## config.mk

```make
export PLATFORM = asap7
export DESIGN_NAME = mcu_sequencer
export DESIGN_NICKNAME = d
export VERILOG_FILES = /design/src/rtl/mcu_sequencer.sv
export SDC_FILE = /design/constraint.sdc
export NUM_CORES = 1
export LEC_CHECK = 0
export BUFFER_PORTS_ARGS = -buffer_cell BUFx2_ASAP7_75t_R
export CORE_UTILIZATION = 25
export CORNER = TC
export DETAILED_ROUTE_END_ITERATION = 7
export PLACE_DENSITY_LB_ADDON = 0.2
export SETUP_SLACK_MARGIN = 2.0
export SLEW_MARGIN = 0
export SYNTH_ARGS = -nofsm -noshare
export SYNTH_HDL_FRONTEND = slang
export SYNTH_SLANG_ARGS = --single-unit
export TNS_END_PERCENT = 30
```

## constraint.sdc

```tcl
# times in ps, capacitances in fF
create_clock -name clk -period 490 [get_ports clk]
set_input_delay 49 -clock clk [delete_from_list [all_inputs] [get_ports clk]]
set_output_delay 49 -clock clk [all_outputs]
set_load 5 [all_outputs]
```

## src/rtl/mcu_sequencer.sv

```systemverilog
// Issue/launch/wait/complete sequencer for four multi-cycle arithmetic units.
// A unit completes only after its ready level has dropped and risen again, or the op times out.
module mcu_sequencer #(
  parameter int unsigned TIMEOUT = 64
) (
  input  logic        clk,
  input  logic        reset,
  input  logic        issue,
  input  logic [1:0]  unit_sel,
  input  logic        sub_in,
  input  logic [3:0]  ready,
  input  logic [31:0] u0_out1,
  input  logic [31:0] u0_out2,
  input  logic [31:0] u1_out1,
  input  logic [31:0] u1_out2,
  input  logic [31:0] u2_out,
  input  logic [31:0] u3_out,
  input  logic        err_clr,
  output logic [3:0]  exe,
  output logic        sub_out,
  output logic [31:0] out1,
  output logic [31:0] out2,
  output logic        busy,
  output logic        done,
  output logic        err
);

  localparam int unsigned CW = (TIMEOUT > 1) ? $clog2(TIMEOUT) : 1;
  localparam logic [CW-1:0] LAST_WAIT = CW'(TIMEOUT - 1);

  typedef enum logic [2:0] {
    S_IDLE,
    S_LAUNCH,
    S_WAIT,
    S_DONE,
    S_ERR
  } state_e;

  state_e        state_q, state_d;
  logic [1:0]    sel_q, sel_d;
  logic          sub_q, sub_d;
  logic          armed_q, armed_d;
  logic [CW-1:0] wcnt_q, wcnt_d;
  logic [31:0]   out1_q, out1_d;
  logic [31:0]   out2_q, out2_d;

  logic          sel_ready;
  logic          complete;
  logic [31:0]   res1, res2;

  assign sel_ready = ready[sel_q];
  // armed_q proves the selected unit dropped ready during this op, so a stale high level is rejected.
  assign complete  = (state_q == S_WAIT) && armed_q && sel_ready;

  always_comb begin
    res1 = '0;
    res2 = '0;
    case (sel_q)
      2'd0:    begin res1 = u0_out1; res2 = u0_out2; end
      2'd1:    begin res1 = u1_out1; res2 = u1_out2; end
      2'd2:    res1 = u2_out;
      default: res1 = u3_out;
    endcase
  end

  always_comb begin
    // NOTE: every next-state signal gets its hold value first so no path leaves one unassigned (no latches).
    state_d = state_q;
    sel_d   = sel_q;
    sub_d   = sub_q;
    armed_d = armed_q;
    wcnt_d  = wcnt_q;
    out1_d  = out1_q;
    out2_d  = out2_q;

    case (state_q)
      S_IDLE, S_DONE: begin
        if (issue) begin
          sel_d   = unit_sel;
          sub_d   = sub_in;
          armed_d = 1'b0;
          state_d = S_LAUNCH;
        end else begin
          state_d = S_IDLE;
        end
      end
      S_LAUNCH: begin
        armed_d = armed_q | ~sel_ready;
        wcnt_d  = '0;
        state_d = S_WAIT;
      end
      S_WAIT: begin
        if (complete) begin
          out1_d  = res1;
          out2_d  = res2;
          state_d = S_DONE;
        end else begin
          armed_d = armed_q | ~sel_ready;
          if (wcnt_q == LAST_WAIT) begin
            state_d = S_ERR;
          end else begin
            wcnt_d = wcnt_q + 1'b1;
          end
        end
      end
      S_ERR: begin
        if (err_clr) state_d = S_IDLE;
      end
      default: state_d = S_IDLE;
    endcase
  end

  always_ff @(posedge clk) begin
    // NOTE: sequential state uses non-blocking assignment so every register samples pre-edge values.
    if (reset) begin
      state_q <= S_IDLE;
      sel_q   <= '0;
      sub_q   <= 1'b0;
      armed_q <= 1'b0;
      wcnt_q  <= '0;
      out1_q  <= '0;
      out2_q  <= '0;
    end else begin
      state_q <= state_d;
      sel_q   <= sel_d;
      sub_q   <= sub_d;
      armed_q <= armed_d;
      wcnt_q  <= wcnt_d;
      out1_q  <= out1_d;
      out2_q  <= out2_d;
    end
  end

  assign exe     = (state_q == S_LAUNCH) ? (4'b0001 << sel_q) : 4'b0000;
  assign sub_out = sub_q;
  assign out1    = out1_q;
  assign out2    = out2_q;
  assign busy    = (state_q == S_LAUNCH) || (state_q == S_WAIT);
  assign done    = (state_q == S_DONE);
  assign err     = (state_q == S_ERR);

endmodule
```

Word-level counts from Yosys, hierarchy flattened
Cells that the tools add are included.
{"block": "classes", "bitwise_logic": 2, "n_reduce_logical": 13, "shift": 1, "n_lt_le_gt_ge": 1, "add_sub_neg": 1, "n_eq_ne": 12, "mux": 16}
{"operator": "32-bit case mux with 3 select lines", "count": 1}
{"operator": "32-bit case mux with 2 select lines", "count": 1}
{"operator": "6-bit 2-to-1 mux", "count": 2}
{"operator": "3-bit case mux with 4 select lines", "count": 1}
{"operator": "6-bit case mux with 2 select lines", "count": 1}
{"operator": "3-bit 2-to-1 mux", "count": 3}
{"operator": "2-bit != test (second input constant)", "count": 4}
{"operator": "6-bit by 1-bit adder with 6-bit output (second input constant)", "count": 1}
{"operator": "3-bit by 2-bit == test with 1-bit output (second input constant)", "count": 2}
{"operator": "6-bit == test (second input constant)", "count": 1}
{"operator": "2-bit AND reduction", "count": 3}
{"operator": "3-bit AND reduction", "count": 2}
{"operator": "1-bit 2-to-1 mux", "count": 4}
{"operator": "4-bit 2-to-1 mux", "count": 1}
{"operator": "1-bit by 2-bit left shift with 4-bit output (first input constant)", "count": 1}
{"operator": "3-bit by 1-bit == test with 1-bit output (second input constant)", "count": 1}
{"operator": "3-bit == test (second input constant)", "count": 1}
{"operator": "3-bit zero test", "count": 1}
{"operator": "2-bit by 3-bit less-than comparator with 1-bit output (second input constant)", "count": 1}
{"operator": "3-bit by 2-bit != test with 1-bit output (second input constant)", "count": 1}
{"operator": "1-bit case mux with 3 select lines", "count": 1}
{"operator": "3-bit nonzero test", "count": 1}
{"operator": "1-bit binary-select mux with 2-bit select", "count": 1}
{"operator": "2-bit by 1-bit == test with 1-bit output (second input constant)", "count": 1}
{"operator": "other kinds (8)", "count": 9}
{"block": "word_totals", "elab_cells": 53, "regBits": 77, "in_bits": 203, "out_inout_bits": 72}

Depth between registers and ports, before layout
Gate-level depths: netlist of run 1.
{"block": "logic_depth", "depth_word": 6, "depth_mapped": 8, "mapped_depth_nobuf": 5}

Worst setup path after synthesis of run 1
No wires, ideal clock.
{"block": "synth_timing", "path_type": "register -> register", "start": "reg state_q[2]", "end": "reg state_q[1]", "t_required_ps": 469.9, "n_path_buf": 2, "setup_slack_ps": 216.6, "arrival_time_ps": 253.3, "path_stages_with_launch": 7, "setup_ps": 20.1, "synth_period_minus_slack_ps": 273.4, "path_cell_list": "DFFHQNx1 > INVx1 > OR4x1 > NOR3x1 > BUFx2 > BUFx2 > OA211x2"}
{"block": "synth_between", "elab_chain_len": 5, "word_cells_on_any_way": 13, "classes_between": "6 x eq/ne; 2 x mux; 5 x reduce/logical"}
{"item": "start, declared", "line": "39", "text": "state_e state_q, state_d;"}
{"item": "start signal, assigned", "line": "124", "text": "state_q <= state_d;"}
{"item": "3-bit by 2-bit == test with 1-bit output", "line": "53, 76"}
{"item": "1-bit logical AND (2 in series)", "line": "53", "text": "assign complete = (state_q == S_WAIT) && armed_q && sel_ready;"}
{"item": "3-bit 2-to-1 mux or 3-bit by 2-bit != test with 1-bit output (tied branches)"}
{"item": "3-bit case mux with 4 select lines or 2-bit AND reduction (tied branches)"}
Parallel ways exist; a longest one is shown, timed or not.
A chain may end at the register's enable or synchronous reset.

Final worst setup path of run 1
{"block": "layout_timing", "start": "reg sel_q[0]", "end": "reg out1_q[23] (netlist: out1[23])"}
{"block": "layout_between", "elab_chain_len": 4, "word_cells_on_any_way": 8, "classes_between": "2 x eq/ne; 3 x mux; 3 x reduce/logical"}
{"item": "start, declared", "line": "40", "text": "logic [1:0] sel_q, sel_d;"}
{"item": "start signal, assigned", "line": "125", "text": "sel_q <= sel_d;"}
{"item": "1-bit binary-select mux with 2-bit select", "line": "51", "text": "assign sel_ready = ready[sel_q];"}
{"item": "1-bit 2-to-1 mux (implied by the code)", "line": "51"}
{"item": "1-bit logical AND", "line": "53"}
{"item": "2-bit AND reduction (no line)"}
{"item": "end signal, assigned", "line": "129", "text": "out1_q <= out1_d;"}
{"item": "end, declared", "line": "44", "text": "logic [31:0] out1_q, out1_d;"}
Parallel ways exist; a longest one is shown, timed or not. The select of a mux whose other input is x is not followed.

==> impl_results.md, run 1 <==
- Clock period minus worst slack: 400 ps
- Final setup vio count: 0
- Clock root buffer: BUFx4
- Max-cap violations: 0
- Setup TNS: 0 ps
- DR WL M3: 828 µm
- Setup Skew: 4.12 ps
- Reg clk slew, reported paths: 28 ps
- Final wirelength: 2110 µm
- Antenna cells: 0
- CTS buffer count: 9
- Status: finished, final reports clean
- Path category of the worst min-delay check: input pin to flop
- Post-layout util: 33.4%
- CTS-repair resized insts: 0
- Clock latency on the worst-skew pair: 66 ps
- Die height: 19.0 µm
- Peak VDD IR: 0.00154 V
- Area delta synth->final: 31.6%
- Final HPWL DP: 1550 µm
- PwrDens: 5110 nW/µm²
- Gpl congestion: 0.551
- Die width: 19.0 µm
- Leading area contributor after synthesis: DFFHQNx1
- Synthesized cell area: 72.1 µm²
- Post-Place Cells: 1010
- Synth Register Bits: 77
- Static leakage: 87.6 nW
- Power Total: 485 µW
- Die ar.: 361 µm²
- Top Ports: 275
- Nets: 1101
- RSZ-0062 raised after global routing: false
- Cell row count: 62
- Fmax: 2.50 GHz
- CTS Sinks: 77
- Synth cell types: 25
- Overall Global Routing Usage: 6.96%
- CTS tree: built
- Routed wl M4: 264 µm
- Post-synthesis sequential area ratio: 31.1%
- Synth warn: 1
- Critical Path Start Type: flop
- Gate Count Post-Synth: 661
- Post-Syn Nets: 864
- Post-route ant nets: 0
- Worst Tran Pin Value: 243 ps
- Filler Cell Count: 1442
- M4 Usage GRT: 4.00%
- Via count: 6539
- First-pass GRT wire length: 3180 µm
- GR peak layer: M2
- Worst Setup End Kind: flop
- Critical Setup Path Class: flop to flop
- Grt M2 use: 15.6%
- Final Max Slew Viols: 0
- Top area cells in the synthesized netlist: DFFHQNx1, OA211x2, INVx1
- Crit Path Max Fanout: 64
- Initial Utilization: 25.4%
- Final std cells w/o fill: 1027
- DR vias/cell: 6.37
- DRC Markers: 0
- # port buffers: 274
- Avg Cell Area, Syn: 0.109 µm²
- Required time of the critical path: 552 ps
- Area taken by multi-input logic gates: 38.8 µm²
- Final worst path period share: 81.6%
- Router iterations before antenna repair: 4
- Storage element area: 22.5 µm²
- M3 Use GR: 11.5%
- Deepest clock path buffer count: 2
- Slew headroom: 23.9%
- Arr. time, crit path: 462 ps
- Htree depth: 3
- Wirelength per Cell: 2.05 µm
- Share of cells above drive strength 1: 53.0%
- GRT Residual Overflow: 0
- Routed length on M2: 850 µm
- First DRT Iteration DRCs: 109
- Final Hold Vio Count: 0
- Largest net degree at the start of global routing: 129
- Yosys top cell area share: 31.1%
- Most common cell after layout, fill and taps aside: BUFx2
- Core area: 284 µm²
- Vias in the first global route: 6114
- Commonest non-fill, non-tap cells in the layout: BUFx2, INVx1, OA211x2
-- through the flow --
stage	worst slack, ps	hold WS, ps	instance area (µm²)
6_report	90.0	9.83	94.9
5_1_grt	79.6	4.30	94.9
4_1_cts	112	6.43	94.9
3_5_place_dp	112	58.9	92.5
3_3_place_gp	112	58.3	92.5
2_1_floorplan	217	44.7	72.1
-- timing repair --
item | 4_1_cts | 5_1_grt
setup buffers | 0 | 0
hold endpoints to repair | 2 | 0
hold buffers | 1 | 0
-- final cells by class --
| cell class | count | share of cell area [%] |
|---|---|---|
| clock buffer | 10 | 1.43 |
| clock inverter | 6 | 1.09 |
| inverter | 148 | 6.85 |
| multi-input combinational | 379 | 40.8 |
| sequential | 77 | 23.7 |
| tap | 124 | 3.81 |
| timing repair buffer | 283 | 22.3 |
-- routing by layer --
metal  up-vias  part of all wire (%)
M3         428                    39
M5           0                   7.7
M4         148                    13
M7           -                     0
M2        3280                    40
M6           0                     0
M1        2683                     -
-- critical path, stage by stage, from the launching register on --
cell,delay [ps]
DFFHQNx3,117
NAND2x1,30
OA211x2,36
NOR3x1,52
BUFx24,55
OA211x2,61
-- final timing paths --
kind                     to  slack, ps  depth (start not counted)   startpoint
setup / recovery   out1[23]         90                          5     sel_q[0]
hold / removal     sel_q[0]         10                          2  unit_sel[0]
setup reg to reg   out1[23]         90                          5     sel_q[0]
hold reg to reg   wcnt_q[5]         58                          1    wcnt_q[5]
-- power by group --
group	switching, mW	internal [mW]
logic	0.0701	0.0764
clock network	0.0796	0.0613
registers	0.00548	0.192
-- synthesized netlist by cell type, drive strengths merged --
cell type and number:
INV 148, AO221 1, AND3 11, AOI21 1, AND2 35, OA211 136, NOR3 1, AO32 3
BUF 57, NOR2 1, OA21 4, AND5 1, OR3 6, AO21 67, OR5 1, NAND2 70
AOI211 2, DFFHQN 77, OAI21 32, XOR2 1, AND4 1, OR4 5
-- registers in the layout, indices dropped and copies added, names as in the netlist --
signal   count
out1        32
armed_q      1
out2        32
wcnt_q       6
sel_q        2
state_q      3
sub_out      1
-- logic make-up (layout without fill, tap and decap cells) --
kind of cell | after synthesis | after routing | share of synthesized area (%)
DFF | 77 | 77 | 31.1
AOI/OAI and AO/OA | 246 | 246 | 37.2
buffers and inverters | 205 | 447 | 15.2
and+or+nand+nor | 132 | 132 | 16.3
xor gates and xnor gates | 1 | 1 | 0.222
(Power assumes the default switching activity.)
==> run 2: changes to the inputs <==
==> constraint.sdc (replaced) <==
# times in ps, capacitances in fF
create_clock -name clk -period 341 [get_ports clk]
set_input_delay 34.1 -clock clk [delete_from_list [all_inputs] [get_ports clk]]
set_output_delay 34.1 -clock clk [all_outputs]
set_load 5 [all_outputs]
==> run 2 against run 1 <==
Net effect:
- fmax increased by 21%
- power increased by 56%
- sequential cell count unchanged
- die area unchanged
- global-route usage increased by 0.17 points
- critical endpoint is now out1[24]
- largest power group unchanged
==> impl_results.md, run 2 (synthesized netlist as in run 1, its figures left out) <==
- Status: finished, final reports clean
- Slew headroom: 32.5% (+8.6 points)
- Worst Tran Pin Value: 216 ps (-27.5 ps)
- Initial Utilization: 25.4% (unchanged)
- Die width: 19.0 µm (unchanged)
- Reg clk slew, reported paths: 30 ps (+2 ps)
- Post-route ant nets: 0 (unchanged)
- CTS tree: built
- Share of cells above drive strength 1: 54.0% (+0.99 points)
- Hold path cells: 3 (+1)
- Crit Path Max Fanout: 128 (+100%)
- Setup Skew: 4.86 ps (+0.737 ps)
- Router iterations before antenna repair: 3 (-1)
- Power Total: 759 µW (+56%)
- # port buffers: 274 (unchanged)
- First DRT Iteration DRCs: 123 (+13%)
- Peak VDD IR: 0.00199 V (+29%)
- Area delta synth->final: 34.3%
- Core area: 284 µm² (unchanged)
- RSZ-0062 raised after global routing: false
- Arr. time, crit path: 392 ps (-70 ps)
- Final worst path period share: 96.6% (+15 points)
- HP Start: unit_sel[1]
- CTS Sinks: 77 (unchanged)
- Critical Path Start Type: flop
- Reg2reg start: sel_q[0]
- DR vias/cell: 6.40 (+0.47%)
- PwrDens: 7840 nW/µm² (+53%)
- Worst Setup End Kind: flop
- Max-cap violations: 0 (unchanged)
- GRT Residual Overflow: 0 (unchanged)
- Nets: 1114 (+1.2%)
- Final wirelength: 2160 µm (+2.3%)
- Fmax: 3.04 GHz (+21%)
- Setup TNS: 0 ps (unchanged)
- Wirelength per Cell: 2.07 µm (+1.0%)
- Reg2Reg Depth: 6 (+1)
- Required time of the critical path: 404 ps (-148 ps)
- Gpl congestion: 0.546 (-1.0%)
- Commonest non-fill, non-tap cells in the layout: BUFx2, INVx1, OA211x2
- Htree depth: 3 (unchanged)
- Clock latency on the worst-skew pair: 66 ps (about the same)
- Antenna cells: 0 (unchanged)
- Vias in the first global route: 6065 (-0.80%)
- Largest net degree at the start of global routing: 129 (unchanged)
- Hold EP: sel_q[1]
- Crit Reg-Reg Endpoint: out1[24]
- Final HPWL DP: 1630 µm (+5.0%)
- Overall Global Routing Usage: 7.13% (+0.17 points)
- First-pass GRT wire length: 3230 µm (+1.6%)
- Clock period minus worst slack: 329 ps (-70.6 ps)
- Die ar.: 361 µm² (unchanged)
- Critical Setup Path Class: flop to flop
- Final Max Slew Viols: 0 (unchanged)
- Top Ports: 275 (unchanged)
- Most common cell after layout, fill and taps aside: BUFx2
- CTS buffer count: 9 (unchanged)
- DRC Markers: 0 (unchanged)
- Die height: 19.0 µm (unchanged)
- Final setup vio count: 0 (unchanged)
- Clock root buffer: BUFx4
- Path category of the worst min-delay check: input pin to flop
- Via count: 6653 (+1.7%)
- Deepest clock path buffer count: 2 (unchanged)
- R2r setup slk: 12 ps (-78 ps)
- Cell row count: 62 (unchanged)
- Final Hold Vio Count: 0 (unchanged)
- Static leakage: 90.6 nW (+3.4%)
## run 2: final cells by class
cell class | count | area, µm²
Fill cell | 1474 | 187
Multi-Input combinational cell | 379 | 38.9
Clock buffer | 12 | 2.23
Clock inverter | 4 | 0.860
Tap cell | 124 | 3.62
Timing Repair Buffer | 296 | 22.2
Inverter | 148 | 6.50
Sequential cell | 77 | 22.5
## run 2: repair_timing
action                                  in CTS  in global routing
gates resized for setup                      0                  3
endpoints found under the hold margin        5                  1
hold buffers                                 4                  1
endpoints found under the setup margin       2                 17
setup buffers                                1                  0
## run 2: worst max-delay path by stage
stage,from,to,slack (ps),cells past startpoint
2_1_floorplan,state_q[2],state_q[1],68,6
3_3_place_gp,state_q[2],out1[24],48,6
3_5_place_dp,sel_q[0],out1[24],35,5
4_1_cts,sel_q[0],exe[1],16,5
5_1_grt,sel_q[0],exe[1],4,5
6_report,sel_q[0],out1[24],12,6
## run 2: worst max-delay path, stage by stage, from the launching register on
cell      delay [ps]
DFFHQNx3          76
BUFx3             31
BUFx10            34
NAND2x1           42
OA211x2           34
OAI21x1           10
OA211x2           38
## run 2: per-layer routing
layer	wire length, µm	track usage (%)
M2	865	15.9
M4	268	4.26
M6	0	0
M5	179	3.91
M3	842	11.5
M7	0	0
## run 2: metrics by stage
step	setup slack (ps)	cells	hold slack [ps]	cell area, µm²	utilization, %
CTS	15.8	1039	0.732	96.6	34.0
finish	11.7	1040	12.1	96.9	34.1
global route	4.38	1040	6.29	96.9	34.1
floorplan	67.6	661	29.8	72.1	-
detailed placement	35.2	1018	57.6	93.2	32.8
global placement	47.9	1018	58.7	93.2	32.8
## run 2: where the power goes
group          total (mW)  switching (mW)  internal [mW]  leakage, nW
clock               0.258           0.115          0.143         3.77
sequential          0.280         0.00383          0.276         17.1
combinational       0.221           0.107          0.113         69.7
==> run 3: changes to the inputs <==
--- a/config.mk
+++ b/config.mk
@@ -8,9 +8,10 @@
 export BUFFER_PORTS_ARGS = -buffer_cell BUFx2_ASAP7_75t_R
 export CORE_UTILIZATION = 25
 export CORNER = TC
+export CTS_BUF_LIST = BUFx4_ASAP7_75t_R
 export DETAILED_ROUTE_END_ITERATION = 7
 export PLACE_DENSITY_LB_ADDON = 0.2
-export SETUP_SLACK_MARGIN = 2.0
+export SETUP_SLACK_MARGIN = 50.0
 export SLEW_MARGIN = 0
 export SYNTH_ARGS = -nofsm -noshare
 export SYNTH_HDL_FRONTEND = slang
==> run 3 against run 2 <==
Net effect:
- fmax grew 12%
- register-to-register slack gained 36 ps
- critical path type unchanged
- clock power decreased by 32%
==> impl_results.md, run 3 (synthesized netlist as in run 1, its figures left out) <==
- Status: finished, final reports clean
- Dpl ws: 35.2 ps (unchanged)
- Routed wl M4: 282 µm (+5.2%)
- Routed length on M2: 903 µm (+4.4%)
- Largest net degree at the start of global routing: 129 (unchanged)
- Peak VDD IR: 0.00180 V (-9.5%)
- Cell row count: 62 (unchanged)
- Final wirelength: 2260 µm (+4.6%)
- Vias in the first global route: 6080 (+0.25%)
- Final setup vio count: 0 (unchanged)
- Post-layout util: 35.6% (+1.5 points)
- Die ar.: 361 µm² (unchanged)
- Slew headroom: 68.3% (+36 points)
- Wirelength per Cell: 2.14 µm (+3.1%)
- Final HPWL DP: 1630 µm (unchanged)
- Core area: 284 µm² (unchanged)
- Critical Path Source: sel_q[0]
- Critical Path Start Type: flop
- Power Total: 710 µW (-6.4%)
- Setup TNS: 0 ps (unchanged)
- Final setup margin: 48.0 ps (+36.3 ps)
- Static leakage: 97.7 nW (+7.9%)
- First DRT Iteration DRCs: 105 (-15%)
- # port buffers: 274 (unchanged)
- Antenna cells: 0 (unchanged)
- R2r setup slk: 48 ps (+36 ps)
- Post-route ant nets: 0 (unchanged)
- Reg clk slew, reported paths: 30 ps (about the same)
- Fmax: 3.41 GHz (+12%)
- First-pass GRT wire length: 3260 µm (+0.87%)
- Reg2reg start: sel_q[0]
- Router iterations before antenna repair: 3 (unchanged)
- DR vias/cell: 6.40 (about the same)
- PwrDens: 7030 nW/µm² (-10%)
- Die height: 19.0 µm (unchanged)
- Setup Skew: 4.76 ps (-0.0985 ps)
- Worst Setup End Kind: flop
- Overall Global Routing Usage: 7.21% (+0.076 points)
- Arr. time, crit path: 356 ps (-36 ps)
- Post-Place Cells: 1018 (unchanged)
- CTS Sinks: 77 (unchanged)
- Final Max Slew Viols: 0 (unchanged)
- Htree depth: 3 (unchanged)
- Share of cells above drive strength 1: 58.2% (+4.1 points)
- Clock latency on the worst-skew pair: 66 ps (about the same)
- Final std cells w/o fill: 1056 (+1.5%)
- Die width: 19.0 µm (unchanged)
- Hold path cells: 3 (unchanged)
- Nets: 1130 (+1.4%)
- GRT Residual Overflow: 0 (unchanged)
- Hold EP: sel_q[1]
- Clock root buffer: BUFx4
- Deepest clock path buffer count: 2 (unchanged)
- Top Ports: 275 (unchanged)
- Worst Tran Pin Value: 101 ps (-114 ps)
- Reg2Reg Depth: 7 (+1)
- Clock period minus worst slack: 293 ps (-36.3 ps)
- Required time of the critical path: 404 ps (about the same)
- Initial Utilization: 25.4% (unchanged)
- Final Hold Vio Count: 0 (unchanged)
- Critical Setup Path Class: flop to flop
- Crit Path Max Fanout: 22 (-83%)
- Via count: 6760 (+1.6%)
- Gpl congestion: 0.546 (unchanged)
- DRC Markers: 0 (unchanged)
- CTS buffer count: 9 (unchanged)
- CTS tree: built
- Crit Reg-Reg Endpoint: out2[1]
- Final worst path period share: 85.9% (-11 points)
- Max-cap violations: 0 (unchanged)
- Filler Cell Count: 1475 (+0.068%)
- DR WL M3: 888 µm (+5.5%)
- Commonest non-fill, non-tap cells in the layout: BUFx2, INVx1, OA211x2
- Area delta synth->final: 40.0%
- Most common cell after layout, fill and taps aside: BUFx2
- HP Start: unit_sel[1]
- Path category of the worst min-delay check: input pin to flop
- RSZ-0062 raised after global routing: true
run 3: area by class of cell:
| cell class | count | area, µm² | share of cell area, % |
|---|---|---|---|
| clock buffer | 9 | 0.919 | 0.909 |
| clock inverter | 7 | 1.12 | 1.11 |
| inverter | 148 | 6.56 | 6.49 |
| multi-input combinational | 379 | 40.7 | 40.3 |
| sequential | 77 | 22.5 | 22.3 |
| tap | 124 | 3.62 | 3.58 |
| timing repair buffer | 312 | 25.6 | 25.4 |
run 3: per-stage QoR:
stage | cell area (µm²) | hold slack [ps]
finish | 101 | 12.0
global route | 101 | 6.20
CTS | 97.1 | 0.871
detailed placement | 93.2 | 57.6
global placement | 93.2 | 58.7
floorplan | 72.1 | 29.8
run 3: timing repair:
action / 4_1_cts / 5_1_grt
hold buffers: 4 / 1
pin swaps: 0 / 24
setup buffers: 4 / 5
resized for setup: 23 / 31
setup endpoints to repair: 66 / 59
hold endpoints to repair: 5 / 1
cloned: 1 / 6
run 3: worst max-delay path by stage:
| stage | slack (ps) | cells past startpoint | to |
|---|---|---|---|
| 3_3_place_gp | 48 | 6 | out1[24] |
| 5_1_grt | 38 | 7 | out2[4] |
| 3_5_place_dp | 35 | 5 | out1[24] |
| 4_1_cts | 29 | 6 | exe[1] |
| 6_report | 48 | 7 | out2[1] |
| 2_1_floorplan | 68 | 6 | state_q[1] |
run 3: power breakdown:
part           switching [mW]  internal (mW)
logic                   0.120          0.135
registers             0.00367          0.276
clock network           0.115         0.0602
total                   0.239          0.471
run 3: critical path, cell delays in order, from the launching register on:
cell and delay, ps:
DFFHQNx3 70, BUFx4f 27, NAND2x1 10, OA211x2 43, OR3x2 45, BUFx6f 28, AO21x1 26, OA211x2 35
run 3: per-layer routing:
metal  track usage (%)  part of all wire, %  up-vias
M7                   0                    0        -
M3                11.6                   39      466
M5                3.95                  8.0        0
M4                4.26                   13      138
M6                   0                    0        0
M2                16.2                   40     3416
M1                   -                    -     2740
